`src/rtl/key_enc_pkg.sv`:
```
// Shared types and helpers for the four-line active-low key encoder.
package key_enc_pkg;

  typedef enum logic [1:0] {
    IDLE,
    PEND,
    HELD
  } state_t;

  localparam logic [1:0] KEY0 = 2'd0;
  localparam logic [1:0] KEY1 = 2'd1;
  localparam logic [1:0] KEY2 = 2'd2;
  localparam logic [1:0] KEY3 = 2'd3;

  // Lowest-index active (zero) line wins.
  function automatic logic [1:0] pri_enc(input logic [3:0] d);
    if (!d[0])      pri_enc = KEY0;
    else if (!d[1]) pri_enc = KEY1;
    else if (!d[2]) pri_enc = KEY2;
    else            pri_enc = KEY3;
  endfunction

  function automatic logic multi_zero(input logic [3:0] d);
    multi_zero = ($countones(~d) > 1);
  endfunction

endpackage

```
`src/rtl/key_deb.sv`:
```
// Two-flop synchroniser plus debouncer for four active-low request lines.
module key_deb
  import key_enc_pkg::*;
#(
  parameter int unsigned DEBOUNCE_CYCLES = 16,
  parameter int unsigned CNT_W           = $clog2(DEBOUNCE_CYCLES)
) (
  input  logic       clk,
  input  logic       rst,
  input  logic [3:0] line_n,
  output logic [3:0] deb
);

  localparam logic [CNT_W-1:0] CNT_MAX = CNT_W'(DEBOUNCE_CYCLES - 1);

  logic [3:0]       s1;
  logic [3:0]       s2;
  logic [3:0]       last;
  logic [CNT_W-1:0] cnt;

  always_ff @(posedge clk) begin
    if (rst) begin
      s1   <= '1;
      s2   <= '1;
      last <= '1;
      deb  <= '1;
      cnt  <= '0;
    end else begin
      s1 <= line_n;
      s2 <= s1;
      // cnt saturates at CNT_MAX so a long hold keeps reloading deb harmlessly
      if (s2 != last) begin
        last <= s2;
        cnt  <= '0;
      end else if (cnt == CNT_MAX) begin
        deb <= last;
      end else begin
        cnt <= cnt + 1'b1;
      end
    end
  end

endmodule

```
`src/rtl/key_enc.sv`:
```
// Four-line key encoder: debounced one-hot presses become 2-bit code events
// on a valid/ready handshake. Optional multi-key rejection: MULTI_KEY_DETECT_EN.
module key_enc
  import key_enc_pkg::*;
#(
  parameter int unsigned DEBOUNCE_CYCLES = 16,
  parameter int unsigned CNT_W           = $clog2(DEBOUNCE_CYCLES)
) (
  input  logic       clk,
  input  logic       rst,
  input  logic       enable,
  input  logic [3:0] line_n,
  output logic [1:0] code_out,
  output logic       valid,
  input  logic       ready,
  output logic       multi
);

  logic [3:0] deb;
  state_t     state;

  key_deb #(
    .DEBOUNCE_CYCLES(DEBOUNCE_CYCLES),
    .CNT_W          (CNT_W)
  ) u_deb (
    .clk   (clk),
    .rst   (rst),
    .line_n(line_n),
    .deb   (deb)
  );

`ifdef MULTI_KEY_DETECT_EN
  always_ff @(posedge clk) begin
    if (rst) begin
      state    <= IDLE;
      code_out <= KEY0;
      valid    <= 1'b0;
      multi    <= 1'b0;
    end else begin
      multi <= 1'b0;
      if (!enable) begin
        state <= IDLE;
        valid <= 1'b0;
      end else begin
        unique case (state)
          IDLE: begin
            if (multi_zero(deb)) begin
              multi <= 1'b1;
              state <= HELD;
            end else if (deb != '1) begin
              code_out <= pri_enc(deb);
              valid    <= 1'b1;
              state    <= PEND;
            end
          end
          PEND: begin
            if (ready) begin
              valid <= 1'b0;
              state <= HELD;
            end
          end
          HELD:    if (deb == '1) state <= IDLE;
          default: state <= IDLE;
        endcase
      end
    end
  end
`else
  assign multi = 1'b0;

  always_ff @(posedge clk) begin
    if (rst) begin
      state    <= IDLE;
      code_out <= KEY0;
      valid    <= 1'b0;
    end else if (!enable) begin
      state <= IDLE;
      valid <= 1'b0;
    end else begin
      unique case (state)
        IDLE: begin
          if (deb != '1) begin
            code_out <= pri_enc(deb);
            valid    <= 1'b1;
            state    <= PEND;
          end
        end
        PEND: begin
          if (ready) begin
            valid <= 1'b0;
            state <= HELD;
          end
        end
        HELD:    if (deb == '1) state <= IDLE;
        default: state <= IDLE;
      endcase
    end
  end
`endif

endmodule
```
`config.mk`:
```
export PLATFORM = asap7
export DESIGN_NAME = key_enc
export DESIGN_NICKNAME = d
export VERILOG_FILES = /design/src/rtl/key_enc_pkg.sv /design/src/rtl/key_deb.sv /design/src/rtl/key_enc.sv
export SDC_FILE = /design/constraint.sdc
export NUM_CORES = 1
export LEC_CHECK = 0
export ABC_CLOCK_PERIOD_IN_PS = 263
export BUFFER_PORTS_ARGS = -buffer_cell BUFx2_ASAP7_75t_R
export CAP_MARGIN = 20
export CORE_AREA = 2 2 7.6 7.8
export CORNER = TC
export DETAILED_ROUTE_END_ITERATION = 6
export DIE_AREA = 0 0 9.6 9.8
export PLACE_DENSITY = 0.67
export SLEW_MARGIN = 0
export SYNTH_ARGS = -nofsm -noshare
export SYNTH_HDL_FRONTEND = slang
export SYNTH_SLANG_ARGS = --single-unit
export TNS_END_PERCENT = 50
```
`constraint.sdc`:
```
# times in ps, capacitances in fF
create_clock -name clk -period 263 [get_ports clk]
set_clock_uncertainty 5 [all_clocks]
set_input_delay 13.15 -clock clk [delete_from_list [all_inputs] [get_ports clk]]
set_output_delay 13.15 -clock clk [all_outputs]
set_load 1 [all_outputs]
```
# --- Yosys cells after proc, flatten, opt, wreduce, memory -nomap -nowiden ---
# Index checks and enable logic that the tools add are counted.
classes:
  n_addsub: 1
  eq_ne: 9
  muxes: 10
  bitwise_logic: 2
  reduce_logical: 8
ops:
  columns: ["op", "count"]
  rows:
  - ["2-bit two-way mux", 5]
  - ["3-bit AND reduction", 3]
  - ["4-bit == test, second input constant", 2]
  - ["2-bit != test, second input constant", 3]
  - ["2-bit one-hot mux with 3 select lines", 1]
  - ["4-bit by 1-bit adder with 4-bit output, second input constant", 1]
  - ["4-bit != test", 1]
  - ["4-bit != test, second input constant", 1]
  - ["2-bit OR reduction", 2]
  - ["1-bit two-way mux", 3]
  - ["2-bit by 1-bit == test with 1-bit output, second input constant", 1]
  - ["2-bit == test, second input constant", 1]
  - ["2-bit zero test", 1]
  - ["1-bit inverter", 2]
  - ["1-bit one-hot mux with 2 select lines", 1]
  - ["2-bit AND reduction", 1]
  - ["2-bit nonzero test", 1]
word_totals:
  ff_bits: 25
  inputBits: 8
  output_inout_bits: 4
  wordCells: 38

# --- Logic depth before layout (Yosys ltp) ---
# Gate-level depths: netlist of the first run.
logic_depth:
  ltp_word: 3
  ltp_mapped: 5
  ltp_nobuf: 4

# --- Modules after synthesis ---
# Synthesis of the first run repeated with hierarchy kept, for this count alone.
unflattened:
  cells_unflattened: 107
  area_unflattened_um2: 14.711
by_module_without_submodules:
  columns: ["module", "instances", "cells_each", "area_per_inst_um2", "seq_area_each_um2"]
  rows:
  - ["key_deb", 1, 74, 10.745, 5.832]
  - ["key_enc", 1, 33, 3.966, 1.458]

# --- Worst setup path after synthesis of the first run ---
# Ideal clock, no wire load.
synth_path:
  path_type: "flip-flop to flip-flop"
  from: "reg u_deb.cnt[0]"
  to: "reg u_deb.deb[0]"
  setup_ps: 5.7
  t_arrival_ps: 218.0
  required_time_ps: 252.3
  path_slack_ps: 34.3
  stages_incl_launch_ff: 6
  path_buffers: 1
  synth_period_minus_slack_ps: 228.7
  path_cell_list: "DFFHQNx1 OR4x1 OR5x1 BUFx6f OR2x2 AO21x2"
synth_via:
  elab_chain_len: 2
synth_rtl:
  columns: ["item", "line", "rtl"]
  rows:
  - ["from (decl)", "key_deb.sv:19", "logic [CNT_W-1:0] cnt;"]
  - ["from (signal assigned)", "key_deb.sv:38", "cnt <= cnt + 1'b1;"]
  - ["4-bit == test", "key_deb.sv:35", "end else if (cnt == CNT_MAX) begin"]
  - ["2-bit AND reduction (no line)", null, null]
  - ["to (signal assigned)", "key_deb.sv:36", "deb <= last;"]
  - ["to (decl)", "key_deb.sv:11", "output logic [3:0] deb"]
# No other way between the ends.
# A chain may end at the register's enable or synchronous reset.

# --- Worst setup path after layout of the first run ---
layout_path:
  from: "reg u_deb.cnt[1]"
  to: "reg u_deb.deb[3]"
# The elaborated chain is that of the path after synthesis.

==> reports/metrics.csv, run 1 <==
metric;value;unit
status;finished clean;
cts_root_buf;BUFx2;
synthesis.area;14.3;sq um
setup_viol_count_final;0;
syn_area_per_cell;0.141;sq um
synthCells;102;
wl_m2;86;microns
core;29.7;sq um
overflow;0;
fp-row-count;20;
p_leak;15.5;nW
final_nets;142;
cts_setup_buffers;0;
grt_max_degree;16;
finalSetupTns;0;ps
yosys.area.top_type;DFFHQNx1;
hold_class;in -> reg;
initial_core_util;48.2;%
vias;845;
synth.top_cell.area_share;50.8;%
vdd_drop_max;4610;uV
ant_nets;0;
cp-start-kind;flip-flop;
clk_latency;49;ps
clockBufferDepth;2;
crit_path_start;u_deb.cnt[1];
combPwrFrac;10.1;%
antenna_cells;0;
timing.rr.end;u_deb.deb[3];
drcViolationCount;0;
rsz0062_at_grt;false;
max-cap-violations;0;
final_util;59.7;%
clk_pin_slew_worst_paths;40;ps
io_buffers;10;
cp-endpoint;u_deb.deb[3];
cts_max_level;1;
ctsResizeCount;0;
synthFlopType;DFFHQNx1;
pwr-share-clk;25.9;%
max_slew.worst_pin.slew;63.3;ps
p_int;0.000140;W
synth_area_leaders;DFFHQNx1 (51%), NAND2x1 (9.1%), XOR2x2 (5.6%);
placedCellCount;151;
async_flop_share;0;%
cts_tree;built;
firstDrtPassIters;4;
slew_headroom;80.2;%
drive_gt1_share;42.9;%
ys_ff_latch;25;
ys_seq_area_share;50.8;%
clock.fmax;4020;MHz
p_switching;0.0000410;W
cts.sinks;25;
cts-buffers-inserted;3;
grt_pass1_wl;338;microns
place.gp.congestion;0.478;
area_growth;23.7;%
m4_length;16;microns
totalPowerFinal;0.000181;W
gr-usage-all-layers;2.70;%
p_sw_share;22.6;%
synthMostInstantiatedCell;DFFHQNx1;
place_hpwl;144;microns
grt_pass1_vias;831;
ys_warn_count;1;
r2r_cells;4;
holdBufCountCts;17;
drtIter0Drc;21;
routed_wl;201;microns
required;307;ps
drv_slew;0;
wl_m3;88;microns
r2r-start;u_deb.cnt[1];
synth_cell_types;22;
critical_path_class;reg -> reg;
post_drt_wl_per_cell;1.16;microns
arrival;293;ps
n_fill_cell;165;
rrSetupSlack;14;ps
synth_commonest_cells;DFFHQNx1 (25), NAND2x1 (15), INVx1 (11);
ios;12;
fin_cells;173;
cp-end-kind;flip-flop;
synth_fp_nets;110;
finalCriticalPeriod;249;ps
hold_viol;0;
die_h;9.80;microns
fp.dieW;9.60;microns
die_area;94.1;sq um
seqPwrFrac;64.0;%
critical_path.max_fanout;8;
period_share;94.5;%
viasPerCell;4.88;
powerDensity;10200;nW/um^2
-- state kept, by name, summed over array words and instances (netlist names) --
| signal | cells |
|---|---|
| code_out | 2 |
| state | 2 |
| u_deb.cnt | 4 |
| u_deb.deb | 4 |
| u_deb.last | 4 |
| u_deb.s1 | 4 |
| u_deb.s2 | 4 |
| valid | 1 |
-- kinds of logic after synthesis --
group	Yosys count	synth area share (%)
buffers and inverters	15	5.89
AND/OR/NAND/NOR	41	25.9
other	1	0.305
AO/OA/AOI/OAI	15	11.5
flip-flops	25	50.8
XOR/XNOR	5	5.59
-- metal layers --
layer  vias to the layer above  share of wire, %  track usage (%)
M7                           -                 0                0
M6                           0                 0                0
M5                           0               4.5             1.07
M4                          10               8.0             1.63
M3                          22                44             4.99
M2                         423                43             5.58
M1                         390                 -                -
-- power groups by stage --
stage	logic (W)	clock network (W)	registers [W]
2_1_floorplan	0.0000102	0	0.000121
3_3_place_gp	0.0000141	0	0.000121
3_5_place_dp	0.0000141	0	0.000121
4_1_cts	0.0000181	0.0000481	0.000116
5_1_grt	0.0000193	0.0000520	0.000116
6_report	0.0000184	0.0000470	0.000116
-- layout by cell type, fill, tap and decap left out, types with 2 or more instances in the layout --
cell	instances
BUFx2	32
NAND2x1	15
BUFx3	3
OR2x2	8
OR3x1	3
AND3x1	2
DFFHQNx1	25
AND4x1	3
OA21x2	4
AO21x2	4
XOR2x2	5
INVx1	11
NOR2x1	5
OR4x1	4
AO21x1	2
-- through the flow --
| step | hold slack, ps | setup slack, ps | instance area [sq um] |
|---|---|---|---|
| 6_report | 3.10 | 14.4 | 17.7 |
| 5_1_grt | 4.16 | 11.0 | 17.7 |
| 4_1_cts | 0.0277 | 13.5 | 17.7 |
| 3_5_place_dp | 34.7 | 18.7 | 16.1 |
| 3_3_place_gp | 34.6 | 22.9 | 16.1 |
| 2_1_floorplan | 10.2 | 34.3 | 14.3 |
-- worst max-delay path, stage by stage, from the launching register on --
cell	delay, ps
DFFHQNx1	70
OR4x1	41
OR5x1	73
OR2x2	35
AO21x2	24
-- worst min-delay path by stage --
| stage | from | endpoint | slack, ps | cells after the start |
|---|---|---|---|---|
| 2_1_floorplan | enable | state[1] | 10 | 1 |
| 3_3_place_gp | line_n[1] | u_deb.s1[1] | 35 | 2 |
| 3_5_place_dp | line_n[0] | u_deb.s1[0] | 35 | 2 |
| 4_1_cts | enable | code_out[1] | 0.03 | 4 |
| 5_1_grt | rst | u_deb.cnt[3] | 4 | 3 |
| 6_report | rst | u_deb.cnt[3] | 3 | 3 |
-- final cells by class --
| class | count | area (sq um) | share of cell area (%) |
|---|---|---|---|
| tie | 1 | 0.0437 | 0.247 |
| sequential | 25 | 7.29 | 41.1 |
| multi-input combinational | 61 | 6.17 | 34.8 |
| timing repair buffer | 31 | 2.30 | 13.0 |
| tap | 40 | 1.17 | 6.57 |
| inverter | 11 | 0.481 | 2.71 |
| clock buffer | 4 | 0.292 | 1.64 |
(Power assumes the default switching activity.)
==> run 2, diff against run 1 <==
--- a/config.mk
+++ b/config.mk
@@ -10,9 +10,11 @@
 export CAP_MARGIN = 20
 export CORE_AREA = 2 2 7.6 7.8
 export CORNER = TC
+export CTS_CLUSTER_SIZE = 12
 export DETAILED_ROUTE_END_ITERATION = 6
 export DIE_AREA = 0 0 9.6 9.8
 export PLACE_DENSITY = 0.67
+export RECOVER_POWER = 25
 export SLEW_MARGIN = 0
 export SYNTH_ARGS = -nofsm -noshare
 export SYNTH_HDL_FRONTEND = slang
==> reports/metrics.csv, run 2 (synthesized netlist as in run 1, its figures left out) <==
metric;value;unit
antenna_cells;0;
critical_path_class;reg -> reg;
slew_headroom;80.2;%
critical_path.max_fanout;8;
vias;847;
clockBufferDepth;2;
layout_commonest_cell;BUFx2;
finalSetupTns;0;ps
period_share;94.4;%
crit_family;simple AND/OR/NAND/NOR gates;
m4_length;16;microns
grt_pass1_vias;831;
cts_setup_buffers;0;
crit_chain;OR4x1 > OR5x1 > OR2x2 > AO21x2;
arrival;293;ps
gr-usage-all-layers;2.70;%
most-common-layout-cells;BUFx2 (33), DFFHQNx1 (25), NAND2x1 (15);
wl_m3;88;microns
initial_core_util;48.2;%
cp-end-kind;flip-flop;
wl_m2;86;microns
drcViolationCount;0;
post_drt_wl_per_cell;1.16;microns
final_nets;142;
cts-buffers-inserted;3;
required;307;ps
die_area;94.1;sq um
clk_latency;49;ps
p_leak;15.5;nW
grt_max_degree;16;
rsz0062_at_grt;false;
fp.dieW;9.60;microns
area_growth;23.6;%
ctsResizeCount;0;
max-cap-violations;0;
place_hpwl;144;microns
cts_max_level;1;
grt_pass1_wl;338;microns
ant_nets;0;
clk_pin_slew_worst_paths;40;ps
cts_tree;built;
max_slew.worst_pin.slew;63.3;ps
setup_viol_count_final;0;
hold_viol;0;
drtIter0Drc;22;
core;29.7;sq um
hold_class;in -> reg;
vdd_drop_max;4610;uV
drv_slew;0;
overflow;0;
crit_buf_inv;0;
powerDensity;10200;nW/um^2
die_h;9.80;microns
holdWs;3.46;ps
n_fill_cell;166;
io_buffers;10;
routed_wl;201;microns
holdBufCountCts;17;
cts.sinks;25;
firstDrtPassIters;4;
place.gp.congestion;0.478;
finalCriticalPeriod;248;ps
drive_gt1_share;42.9;%
fp-row-count;20;
cp-start-kind;flip-flop;
slowest_stage;OR5x1;
cts_root_buf;BUFx2;
ios;12;
viasPerCell;4.90;
cp_slowest_stage_delay;73;ps
status;finished clean;
clock.fmax;4030;MHz
## run 2: cell count changes in the layout (fill, tap and decap cells not counted)
cell / before / now
BUFx2: 32 / 33
BUFx3: 3 / 2
## run 2: where the power goes
group          switching, W  internal (W)
Combinational    0.00000765     0.0000107
Sequential       0.00000189      0.000114
Clock             0.0000316     0.0000156
## run 2: worst reg2reg max path, stage by stage (launching register included)
cell and delay [ps]:
DFFHQNx1 70, OR4x1 41, OR5x1 73, OR2x2 36
AO21x2 24
## run 2: metal layers
| layer | part of all wire, % | track usage [%] | vias up |
|---|---|---|---|
| M7 | 0 | 0 | - |
| M6 | 0 | 0 | 0 |
| M5 | 4.5 | 1.07 | 0 |
| M4 | 8.0 | 1.63 | 10 |
| M3 | 44 | 4.99 | 17 |
| M2 | 43 | 5.58 | 430 |
| M1 | - | - | 390 |
## run 2: final timing paths
check	slack [ps]	cells after the start	startpoint	endpoint
worst max-delay path	15	4	u_deb.cnt[1]	u_deb.deb[3]
worst min-delay path	3	3	rst	u_deb.cnt[3]
worst max register to register	15	4	u_deb.cnt[1]	u_deb.deb[3]
worst min register to register	37	1	u_deb.s1[2]	u_deb.s2[2]
## run 2: cell type report
type	count	area (sq um)	share of cell area, %
clock buffer	4	0.292	1.64
inverter	11	0.481	2.71
multi-input combinational	61	6.17	34.8
sequential	25	7.29	41.1
tap	40	1.17	6.58
tie	1	0.0437	0.247
timing repair buffer	31	2.29	12.9
## run 2: stage by stage
stage                     util (%)  area [sq um]  setup slack, ps  total power (W)  instances
after floorplan                  -          14.3             34.3         0.000131        102
after global placement        54.3          16.1             22.9         0.000135        151
after detailed placement      54.3          16.1             18.7         0.000135        151
after CTS                     59.4          17.7             13.5         0.000182        172
after global routing          59.6          17.7             11.0         0.000187        173
final                         59.6          17.7             14.6         0.000182        173
